## src/rtl/hazard_ctrl_if.sv

```systemverilog
// Hazard controller bundle: ID/EX/MEM hazard sources in,
// pipeline enables, flush/bubble controls and stall counter out.
interface hazard_ctrl_if;
  logic [15:0] ID_Instr;
  logic        ID_usesRs;
  logic        ID_usesRt;
  logic        IE_memRead;
  logic [2:0]  IE_writereg;
  logic        IE_branchTaken;
  logic        IF_memStall;
  logic        M_memStall;
  logic        stall_cnt_clr;
  logic        PC_write;
  logic        IFID_write;
  logic        IFID_flush;
  logic        IDIE_bubble;
  logic        pipe_hold;
  logic        squashing;
  logic [15:0] stall_cnt;

  modport master (
    output ID_Instr, ID_usesRs, ID_usesRt,
    output IE_memRead, IE_writereg,
    output IE_branchTaken, IF_memStall,
    output M_memStall, stall_cnt_clr,
    input  PC_write, IFID_write, IFID_flush,
    input  IDIE_bubble, pipe_hold,
    input  squashing, stall_cnt
  );

  modport slave (
    input  ID_Instr, ID_usesRs, ID_usesRt,
    input  IE_memRead, IE_writereg,
    input  IE_branchTaken, IF_memStall,
    input  M_memStall, stall_cnt_clr,
    output PC_write, IFID_write, IFID_flush,
    output IDIE_bubble, pipe_hold,
    output squashing, stall_cnt
  );
endinterface

```

## src/rtl/hazard_ctrl.sv

```systemverilog
// Load-use, cache-miss and branch hazard control for the
// five-stage core, with stale-fetch squash FSM and stall counter.
module hazard_ctrl (
  input  logic         clk,
  input  logic         rst,
  hazard_ctrl_if.slave hz
);

  typedef enum logic {RUN, SQUASH} state_t;

  state_t      state;
  state_t      state_nxt;
  logic        ld_use;
  logic        rs_hit;
  logic        rt_hit;
  logic        pc_w;
  logic        ifid_w;
  logic        ifid_fl;
  logic        bubble;
  logic        hold;
  logic [15:0] cnt;

  assign rs_hit = hz.ID_usesRs &
                  (hz.IE_writereg == hz.ID_Instr[10:8]);
  assign rt_hit = hz.ID_usesRt &
                  (hz.IE_writereg == hz.ID_Instr[7:5]);
  assign ld_use = hz.IE_memRead & (rs_hit | rt_hit);

  // Priority chain: reset, data hold, branch, squash,
  // load-use, fetch stall, then free-running.
  always_comb begin
    pc_w      = 1'b1;
    ifid_w    = 1'b1;
    ifid_fl   = 1'b0;
    bubble    = 1'b0;
    hold      = 1'b0;
    state_nxt = state;
    if (rst) begin
      pc_w      = 1'b0;
      ifid_w    = 1'b0;
      ifid_fl   = 1'b1;
      bubble    = 1'b1;
      state_nxt = RUN;
    end else if (hz.M_memStall) begin
      hold   = 1'b1;
      pc_w   = 1'b0;
      ifid_w = 1'b0;
    end else if (hz.IE_branchTaken) begin
      ifid_fl = 1'b1;
      bubble  = 1'b1;
      if (hz.IF_memStall)
        state_nxt = SQUASH;
    end else if (state == SQUASH) begin
      pc_w    = 1'b0;
      ifid_fl = 1'b1;
      bubble  = ld_use;
      if (!hz.IF_memStall)
        state_nxt = RUN;
    end else if (ld_use) begin
      pc_w   = 1'b0;
      ifid_w = 1'b0;
      bubble = 1'b1;
    end else if (hz.IF_memStall) begin
      pc_w    = 1'b0;
      ifid_fl = 1'b1;
    end
  end

  always_ff @(posedge clk) begin
    if (rst) begin
      state <= RUN;
      cnt   <= '0;
    end else begin
      state <= state_nxt;
      if (hz.stall_cnt_clr)
        cnt <= '0;
      else if (!pc_w && cnt != 16'hFFFF)
        cnt <= cnt + 16'd1;
    end
  end

  assign hz.PC_write    = pc_w;
  assign hz.IFID_write  = ifid_w;
  assign hz.IFID_flush  = ifid_fl;
  assign hz.IDIE_bubble = bubble;
  assign hz.pipe_hold   = hold;
  assign hz.squashing   = (state == SQUASH) & ~rst;
  assign hz.stall_cnt   = cnt;

endmodule
```

## src/flat_wrapper.sv

```systemverilog
// flat-port wrapper written by rule: the top's interface ports become plain ports
module hazard_ctrl_flat 
  (clk, rst, hz_ID_Instr, hz_ID_usesRs, hz_ID_usesRt, hz_IE_memRead, hz_IE_writereg, hz_IE_branchTaken, hz_IF_memStall, hz_M_memStall, hz_stall_cnt_clr, hz_PC_write, hz_IFID_write, hz_IFID_flush, hz_IDIE_bubble, hz_pipe_hold, hz_squashing, hz_stall_cnt);
  hazard_ctrl_if hz_i ();
  input  logic clk;
  input  logic rst;
  input wire logic [$bits(hz_i.ID_Instr)-1:0] hz_ID_Instr;
  input wire logic [$bits(hz_i.ID_usesRs)-1:0] hz_ID_usesRs;
  input wire logic [$bits(hz_i.ID_usesRt)-1:0] hz_ID_usesRt;
  input wire logic [$bits(hz_i.IE_memRead)-1:0] hz_IE_memRead;
  input wire logic [$bits(hz_i.IE_writereg)-1:0] hz_IE_writereg;
  input wire logic [$bits(hz_i.IE_branchTaken)-1:0] hz_IE_branchTaken;
  input wire logic [$bits(hz_i.IF_memStall)-1:0] hz_IF_memStall;
  input wire logic [$bits(hz_i.M_memStall)-1:0] hz_M_memStall;
  input wire logic [$bits(hz_i.stall_cnt_clr)-1:0] hz_stall_cnt_clr;
  output wire logic [$bits(hz_i.PC_write)-1:0] hz_PC_write;
  output wire logic [$bits(hz_i.IFID_write)-1:0] hz_IFID_write;
  output wire logic [$bits(hz_i.IFID_flush)-1:0] hz_IFID_flush;
  output wire logic [$bits(hz_i.IDIE_bubble)-1:0] hz_IDIE_bubble;
  output wire logic [$bits(hz_i.pipe_hold)-1:0] hz_pipe_hold;
  output wire logic [$bits(hz_i.squashing)-1:0] hz_squashing;
  output wire logic [$bits(hz_i.stall_cnt)-1:0] hz_stall_cnt;
  assign hz_i.ID_Instr = hz_ID_Instr;
  assign hz_i.ID_usesRs = hz_ID_usesRs;
  assign hz_i.ID_usesRt = hz_ID_usesRt;
  assign hz_i.IE_memRead = hz_IE_memRead;
  assign hz_i.IE_writereg = hz_IE_writereg;
  assign hz_i.IE_branchTaken = hz_IE_branchTaken;
  assign hz_i.IF_memStall = hz_IF_memStall;
  assign hz_i.M_memStall = hz_M_memStall;
  assign hz_i.stall_cnt_clr = hz_stall_cnt_clr;
  assign hz_PC_write = hz_i.PC_write;
  assign hz_IFID_write = hz_i.IFID_write;
  assign hz_IFID_flush = hz_i.IFID_flush;
  assign hz_IDIE_bubble = hz_i.IDIE_bubble;
  assign hz_pipe_hold = hz_i.pipe_hold;
  assign hz_squashing = hz_i.squashing;
  assign hz_stall_cnt = hz_i.stall_cnt;
  hazard_ctrl u_core (.clk(clk), .rst(rst), .hz(hz_i));
endmodule
```

## config.mk

```make
export PLATFORM = ihp-sg13g2
export DESIGN_NAME = hazard_ctrl_flat
export DESIGN_NICKNAME = d
export VERILOG_FILES = /design/src/rtl/hazard_ctrl_if.sv /design/src/rtl/hazard_ctrl.sv /design/src/flat_wrapper.sv
export SDC_FILE = /design/constraint.sdc
export NUM_CORES = 1
export LEC_CHECK = 0
export BUFFER_PORTS_ARGS = -buffer_cell sg13g2_buf_2
export CAP_MARGIN = 20
export CORE_MARGIN = 20
export CORE_UTILIZATION = 45
export CTS_CLUSTER_SIZE = 5
export DETAILED_ROUTE_END_ITERATION = 10
export HOLD_SLACK_MARGIN = 0.08
export MAX_ROUTING_LAYER = Metal4
export PLACE_DENSITY = 0.72
export SLEW_MARGIN = 20
export SYNTH_ARGS = -nofsm -noshare
export SYNTH_HDL_FRONTEND = slang
export SYNTH_SLANG_ARGS = --single-unit
export TNS_END_PERCENT = 5
```

## constraint.sdc

```tcl
create_clock -name clk -period 4.1 [get_ports clk]
set_input_delay 0.205 -clock clk [delete_from_list [all_inputs] [get_ports clk]]
set_output_delay 0.205 -clock clk [all_outputs]
set_load 0.02 [all_outputs]
```

# == Word-level counts from Yosys, hierarchy flattened ==
# Cells that the tools add are included.
# W data, S select, Z words.
# totals
input_bits,28
ff_bits,17
wordCells,45
out_inout_bits,22
# classes
n_addsub,1
muxes,27
eq_ne,4
reduce_logical,4
n_bitwise,7
# ops
op,n
$mux W1,27
$add A16 B1 Y16 const B,1
$ne A16 B16 Y1 const B,1
$eq A3 B3 Y1,2
$and A1 B1 Y1,4
$ne A2 B1 Y1 const B,1
$not A1 Y1,2
$reduce_and A2 Y1,1
$reduce_or A2 Y1,1
$logic_and A1 B1 Y1,1
$logic_not A1 Y1,1
$or A1 B1 Y1,1

# == Logic depth before layout (Yosys ltp) ==
# Gate-level depths: netlist (run 1).
# logic_depth
depth_word,11
ltp_mapped,6
ltp_nobuf,5

# == Least setup slack after synthesis (run 1) ==
# No wires, ideal clock.
# synth_path
path_type,register to register
start,reg u_core.cnt[0] (netlist: u_core.hz.stall_cnt[0])
end,reg u_core.cnt[7] (netlist: u_core.hz.stall_cnt[7])
n_path_buf,1
path_stages_with_launch,7
setup_time_ns,0.122
t_arrival_ns,1.285
setup_slack_ns,2.693
required_time_ns,3.978
synth_period_minus_slack_ns,1.407
cell_sequence,dfrbpq_1 -> nand4_1 -> nor4_2 -> a221oi_1 -> buf_4 -> nand4_1 -> mux2_1
# synth_between
elab_chain_cells,2
word_cells_on_any_way,3
cone_classes,add/sub (1); eq/ne (1); reduce/logical (1)
# synth_rtl
item,line,text
from (decl),hazard_ctrl.sv:21,logic [15:0] cnt;
from (signal assigned),hazard_ctrl.sv:78,cnt <= cnt + 16'd1;
"parallel branches: the longest is 2 deep, another holds $add A16 B1 Y16",-,
# Parallel ways; which one is timed is not known.
# A chain may end at the register's enable or synchronous reset.

# == Final worst setup path (run 1) ==
# layout_path
start,reg u_core.cnt[0] (netlist: u_core.hz.stall_cnt[0])
end,reg u_core.cnt[4] (netlist: u_core.hz.stall_cnt[4])
# Same word-level chain as after synthesis.

==> results of run 1 <==
==> metal layers <==
metal	GRT usage (%)	up-vias
Metal5	-	-
Metal4	0	0
Metal3	8.40	40
Metal2	13.7	544
Metal1	-	647
==> flip-flops by register name, indices dropped and copies added (netlist names) <==
register             flops
u_core.hz.stall_cnt     16
u_core.state             1
==> how the worst min path moves through the flow <==
stage | cells after the start | endpoint | start
CTS | 2 | u_core.state$_SDFFE_PP0P_ | rst
floorplan | 1 | u_core.state$_SDFFE_PP0P_ | rst
global placement | 2 | u_core.hz.stall_cnt[15]$_SDFFE_PP0P_ | u_core.hz.stall_cnt[15]$_SDFFE_PP0P_
global route | 2 | u_core.state$_SDFFE_PP0P_ | rst
detailed placement | 2 | u_core.hz.stall_cnt[15]$_SDFFE_PP0P_ | u_core.hz.stall_cnt[15]$_SDFFE_PP0P_
finish | 2 | u_core.state$_SDFFE_PP0P_ | rst
==> layout make-up <==
class	count	area share (%)
clock buffers	5	1.68
clock inverters	3	0.605
inverters	13	2.62
multi-input cells	113	45.0
flip-flops and latches	17	30.8
tie cells	17	4.57
repair buffers	45	14.7
==> placed cells by master (no fill, tap or decap) <==
master / Yosys / routed
nor2_1: 19 / 19
dfrbpq_1: 17 / 17
and2_1: 10 / 10
tiehi: 1 / 17
nor4_1: 1 / 1
mux2_1: 10 / 10
a221oi_1: 6 / 6
or2_1: 3 / 3
and4_1: 3 / 3
buf_1: 2 / 6
buf_2: 0 / 44
nand3_1: 13 / 13
xnor2_1: 6 / 6
nand4_1: 8 / 8
a21o_1: 4 / 4
nand2b_1: 1 / 1
a21oi_1: 7 / 7
inv_1: 13 / 16
a21oi_2: 2 / 2
and3_1: 2 / 2
nor2b_1: 2 / 2
nand2_1: 6 / 6
o21ai_1: 6 / 6
nor3_1: 3 / 3
nor4_2: 1 / 1
==> per-stage QoR <==
step,cell area (um^2),setup WS (ps),instances
6_report,2700,2610,213
5_1_grt,2700,2460,213
4_1_cts,2700,2600,213
3_5_place_dp,2640,2630,205
3_3_place_gp,2640,2660,205
2_1_floorplan,2280,2690,164
==> kinds of logic after synthesis <==
kind of cell	share of synthesized area, %
other	0.335
DFF	38.4
and+or+nand+nor	30.5
buffers and inverters	5.27
AOI/OAI and AO/OA	13.1
muxes	8.37
xor gates and xnor gates	4.02
==> power by group through the flow <==
stage,clock network [mW],registers (mW),logic [mW]
6_report,0.0634,0.226,0.0347
5_1_grt,0.0728,0.226,0.0384
4_1_cts,0.0672,0.226,0.0344
3_5_place_dp,0,0.230,0.0342
3_3_place_gp,0,0.230,0.0330
2_1_floorplan,0,0.230,0.0204
==> worst register-to-register path, delay by kind of cell (launching register included) <==
family	cells	stage delay, ps
flops	1	240
simple gates	3	580
compound gates	1	210
mux	1	170
buf+inv	1	170
==> results by group, run 1 <==
Outcome
  – Status: finished clean

Setup path
  – R2r setup slk: 2610 ps
  – Slowest cell on the critical path: nand4_1
  – Startpoint Class: register
  – CP Depth: 6
  – Crit-path cells: nand4_1 > nor4_2 > a221oi_1 > buf_1 > nand3_1 > mux2_1
  – CP Launch Point: u_core.hz.stall_cnt[0]$_SDFFE_PP0P_
  – R2R Path Start: u_core.hz.stall_cnt[0]$_SDFFE_PP0P_
  – Critical Path End Type: register
  – Crit path largest cell delay: 270 ps
  – Family with the most delay on the worst path: simple AND/OR/NAND/NOR gates
  – Critical path buffers and inverters: 1
  – Crit path DAT: 1560 ps
  – Crit Path Class: reg2reg
  – Worst reg2reg path endpoint: u_core.hz.stall_cnt[4]$_SDFFE_PP0P_
  – Crit path capture: u_core.hz.stall_cnt[4]$_SDFFE_PP0P_
  – Worst reg2reg path depth: 6
  – WP data required: 4170 ps
  – Crit-path max FO: 7

Logic synthesis
  – Area contributors post-synth: dfrbpq_1 38%, mux2_1 8.4%, nor2_1 6.4%
  – Number of synthesized register bits: 17
  – Most used DFF post-synth: dfrbpq_1
  – Post-synth top area cell: dfrbpq_1
  – Netlist cell types: 25
  – Seq/Total Area, Yosys: 38.4%
  – Most frequent cell after synthesis: nor2_1
  – Synth Cell Area: 2170 um^2
  – Yosys warns: 1
  – Synth top area share: 38.4%
  – Gate count after technology mapping: 148
  – Syn avg cell area: 14.7 um^2
  – Synth top cells by count: 19 x nor2_1, 17 x dfrbpq_1, 13 x inv_1, 13 x nand3_1

STA
  – Total negative setup slack: 0 ps
  – Slew margin rel.: 86.0%
  – Final Hold Vio Count: 0
  – Pins over their fanout limit: 0
  – Achievable clock frequency: 670 MHz
  – Shortest period the worst path allows: 1490 ps
  – Worst slew pin tran: 351 ps
  – RSZ-0062 raised after global routing: no
  – Hold slack: 171 ps
  – Clock skew: 8.03 ps
  – Final setup fails: 0
  – Tcrit/Tclk final: 36.4%
  – Slew Limit Fails: 0

Global route
  – Vias in the first global route: 1206
  – First-pass GRT wire length: 7210 um
  – GR Overflow Total: 0
  – GRT Util Overall: 7.48%
  – Initial antenna violation count: 0
  – Largest net degree at the start of global routing: 9

Drt
  – Top layer in use: Metal4
  – Vias: 1231
  – Residual DRC count: 0
  – Antenna-violating nets left: 0
  – Routed length per instance: 21.1 um
  – Initial DRC count: 48
  – Drt first pass iters: 4
  – Detail Route Metal4 WL: 149 um
  – Final WL: 4490 um
  – Routed vias/inst: 5.78
  – Metal2 Routed Length: 2390 um
  – Metal3 wire len: 1940 um

CTS
  – Post-CTS sizing: 0
  – Clk pin slew, worst setup/hold paths: 60 ps
  – CTS tree: done
  – Setup bufs post-CTS: 0
  – Root Buffer: buf_2
  – H-Tree Depth: 2
  – Hold-fix buffers, CTS: 0
  – Num CTS Buffers: 5
  – Clock Path Buffers: 2
  – Worst skew pair latency: 190 ps
  – Clk sinks: 17

Cells and area
  – Multi-input logic area: 1210 um^2
  – FILL cells: 257
  – Utilization after layout: 60.8%
  – Nets: 240
  – Inserted Diodes: 0
  – Register area: 833 um^2
  – Ratio of cells with drive above 1 in the final layout: 22.1%
  – Synth-to-layout area growth: 24.5%

Flow run
  – MaxCap Viol Count: 0

Pwr
  – Pleak: 119 nW
  – Clock power frac: 19.6%
  – Combinational power share: 10.7%
  – Seq pwr share: 69.7%
  – VDD IR max: 1.06 mV
  – Power Density: 120 nW/um^2
  – Psw: 0.0594 mW
  – Final Power: 0.324 mW
  – Switching share of power: 18.3%
  – Internal: 0.265 mW

Floorplan
  – Die outline width: 109 um
  – Cell row count: 17
  – Ports: 50
  – Die Area: 12000 um^2
  – Initial core utilization: 48.8%
  – Tapcells: 0
  – Core area: 4440 um^2
  – Die Span Y: 109 um

Hold path
  – Worst min-delay path class: in2reg

Placed design
  – IO buf count: 39
  – Detail Placement HPWL: 3760 um
  – Routability cong.: 0.661
(Power assumes the default switching activity.)
==> run 2, diff against run 1 <==
Clock period 4.1 ns to 1.4 ns, I/O delays scaled along.
==> results by group, run 2 (synthesized netlist as in run 1, its figures left out) <==
Outcome
  – Status: finished clean

Global route
  – Global routing's busiest layer: Metal2
  – Vias in the first global route: 1276 (+5.8%)
  – GRT Util Overall: 7.96% (+0.48 points)
  – Initial antenna violation count: 0 (unchanged)
  – Routing usage on Metal4: 0% (unchanged)
  – First-pass GRT wire length: 7750 um (+7.4%)
  – GR Overflow Total: 0 (unchanged)
  – Routing usage on Metal3: 8.60% (+0.21 points)
  – Metal2 Usage GRT: 15.1% (+1.3 points)
  – Largest net degree at the start of global routing: 9 (unchanged)

STA
  – Final setup fails: 0 (unchanged)
  – Slew margin rel.: 88.0% (+2.0 points)
  – Clock skew: 12.0 ps (+3.93 ps)
  – Final Hold Vio Count: 0 (unchanged)
  – Pins over their fanout limit: 0 (unchanged)
  – Slew Limit Fails: 0 (unchanged)
  – Total negative setup slack: 0 ps (unchanged)
  – Achievable clock frequency: 783 MHz
  – RSZ-0062 raised after global routing: no
  – Worst slew pin tran: 301 ps (-50.6 ps)
  – Shortest period the worst path allows: 1280 ps
  – Tcrit/Tclk final: 91.2%

Drt
  – Initial DRC count: 73 (+52%)
  – Residual DRC count: 0 (unchanged)
  – Routed length per instance: 21.0 um (-0.52%)
  – Vias: 1200 (-2.5%)
  – Final WL: 4690 um (+4.6%)
  – Routed vias/inst: 5.36 (-7.3%)
  – Antenna-violating nets left: 0 (unchanged)
  – Drt first pass iters: 4 (unchanged)

Pwr
  – Final Power: 0.966 mW (+200%)
  – Pleak: 116 nW (-2.3%)
  – VDD IR max: 5.02 mV (+370%)
  – Internal: 0.783 mW (+200%)
  – Psw: 0.183 mW (+210%)
  – Seq pwr share: 68.3% (-1.4 points)
  – Power Density: 343 nW/um^2 (+190%)
  – Switching share of power: 18.9% (+0.58 points)
  – Combinational power share: 11.7% (+1.0 points)
  – Clock power frac: 20.0% (+0.4 points)

Placed design
  – Detail Placement HPWL: 3840 um (+2.1%)
  – IO buf count: 39 (unchanged)
  – Routability cong.: 0.662 (+0.20%)

Hold path
  – Worst min-delay path class: in2reg

Flow run
  – MaxCap Viol Count: 0 (unchanged)

Setup path
  – Crit path DAT: 1350 ps (-210 ps)
  – R2r setup slk: 140 ps (-2470 ps)
  – Crit Path Class: in2reg
  – Startpoint Class: primary input
  – WP data required: 1470 ps (-2700 ps)
  – Crit-path max FO: 8 (+1)
  – Critical Path End Type: register

Floorplan
  – Die Area: 12000 um^2 (unchanged)
  – Core area: 4440 um^2 (unchanged)
  – Initial core utilization: 48.8% (unchanged)
  – Ports: 50 (unchanged)
  – Die outline width: 109 um (unchanged)
  – Cell row count: 17 (unchanged)
  – Die Span Y: 109 um (unchanged)
  – Tapcells: 0 (unchanged)

Cells and area
  – FILL cells: 239 (-7.0%)
  – Commonest non-fill, non-tap cell in the layout: buf_2
  – Most frequent cells in the layout: 46 x buf_2, 19 x nor2_1, 17 x dfrbpq_1, 17 x tiehi, 16 x inv_1
  – Inserted Diodes: 0 (unchanged)
  – Synth-to-layout area growth: 30.0%
  – Max FFs per register: 16 (unchanged)
  – Nets: 251 (+4.6%)
  – Ratio of cells with drive above 1 in the final layout: 22.3% (+0.26 points)

CTS
  – Worst skew pair latency: 200 ps (about the same)
  – H-Tree Depth: 2 (unchanged)
  – Clk pin slew, worst setup/hold paths: 60 ps (about the same)
  – Root Buffer: buf_2
  – Setup bufs post-CTS: 0 (unchanged)
  – Clock Path Buffers: 2 (unchanged)
  – CTS tree: done
  – Clk sinks: 17 (unchanged)
  – Num CTS Buffers: 5 (unchanged)
run 2: changes by cell type in the layout (fill, tap and decap cells not counted):
cell / change
buf_2: +2
dlygate4sd3_1: +2
buf_8: +1
buf_1: +6
run 2: per-stage QoR:
| step | cell area (um^2) | utilization [%] | std cells | setup WS [ps] | hold slack, ps |
|---|---|---|---|---|---|
| after floorplan | 2280 | - | 164 | 36.9 | 123 |
| after global placement | 2720 | 61.2 | 214 | 165 | 231 |
| after detailed placement | 2720 | 61.2 | 214 | 110 | 239 |
| after CTS | 2810 | 63.4 | 224 | 87.1 | 153 |
| after global routing | 2820 | 63.4 | 224 | 36.8 | 171 |
| final | 2820 | 63.4 | 224 | 123 | 158 |
run 2: what timing repair did:
item                                   in CTS  in global routing
endpoints found under the hold margin       1                  0
setup endpoints to repair                   0                  3
gates resized for setup                     0                  2
hold buffers                                2                  0
run 2: power groups by stage:
stage	clock, mW	combinational [mW]	sequential (mW)
6_report	0.193	0.113	0.660
5_1_grt	0.216	0.125	0.658
4_1_cts	0.200	0.111	0.659
3_5_place_dp	0	0.107	0.671
3_3_place_gp	0	0.104	0.671
2_1_floorplan	0	0.0596	0.673
run 2: worst max-delay path, cell delays in order:
cell	delay [ps]
dlygate4sd3_1	340
buf_2	110
or2_1	120
a21oi_2	50
a221oi_1	190
buf_2	170
nand4_1	150
mux2_1	160
run 2: final cells by class:
| class | count | area [um^2] | area share (%) |
|---|---|---|---|
| Clock buffer | 5 | 45.4 | 1.61 |
| Clock inverter | 3 | 16.3 | 0.580 |
| Inverter | 13 | 70.8 | 2.51 |
| Multi-Input combinational cell | 113 | 1210 | 43.1 |
| Sequential cell | 17 | 833 | 29.6 |
| Tie cell | 17 | 123 | 4.38 |
| Timing Repair Buffer | 56 | 515 | 18.3 |
run 2: final timing paths:
check | startpoint | end | cells past startpoint
setup / recovery | rst | u_core.hz.stall_cnt[5]$_SDFFE_PP0P_ | 8
hold / removal | hz_stall_cnt_clr | u_core.hz.stall_cnt[15]$_SDFFE_PP0P_ | 3
setup reg to reg | u_core.hz.stall_cnt[6]$_SDFFE_PP0P_ | u_core.hz.stall_cnt[14]$_SDFFE_PP0P_ | 6
hold reg to reg | u_core.hz.stall_cnt[15]$_SDFFE_PP0P_ | u_core.hz.stall_cnt[15]$_SDFFE_PP0P_ | 2
run 2: routing by layer:
metal | share of wire, % | vias to the layer above | routed length, um
Metal5 | 0 | - | 0
Metal4 | 1.3 | 0 | 62
Metal3 | 41 | 23 | 1930
Metal2 | 58 | 509 | 2710
Metal1 | - | 668 | -
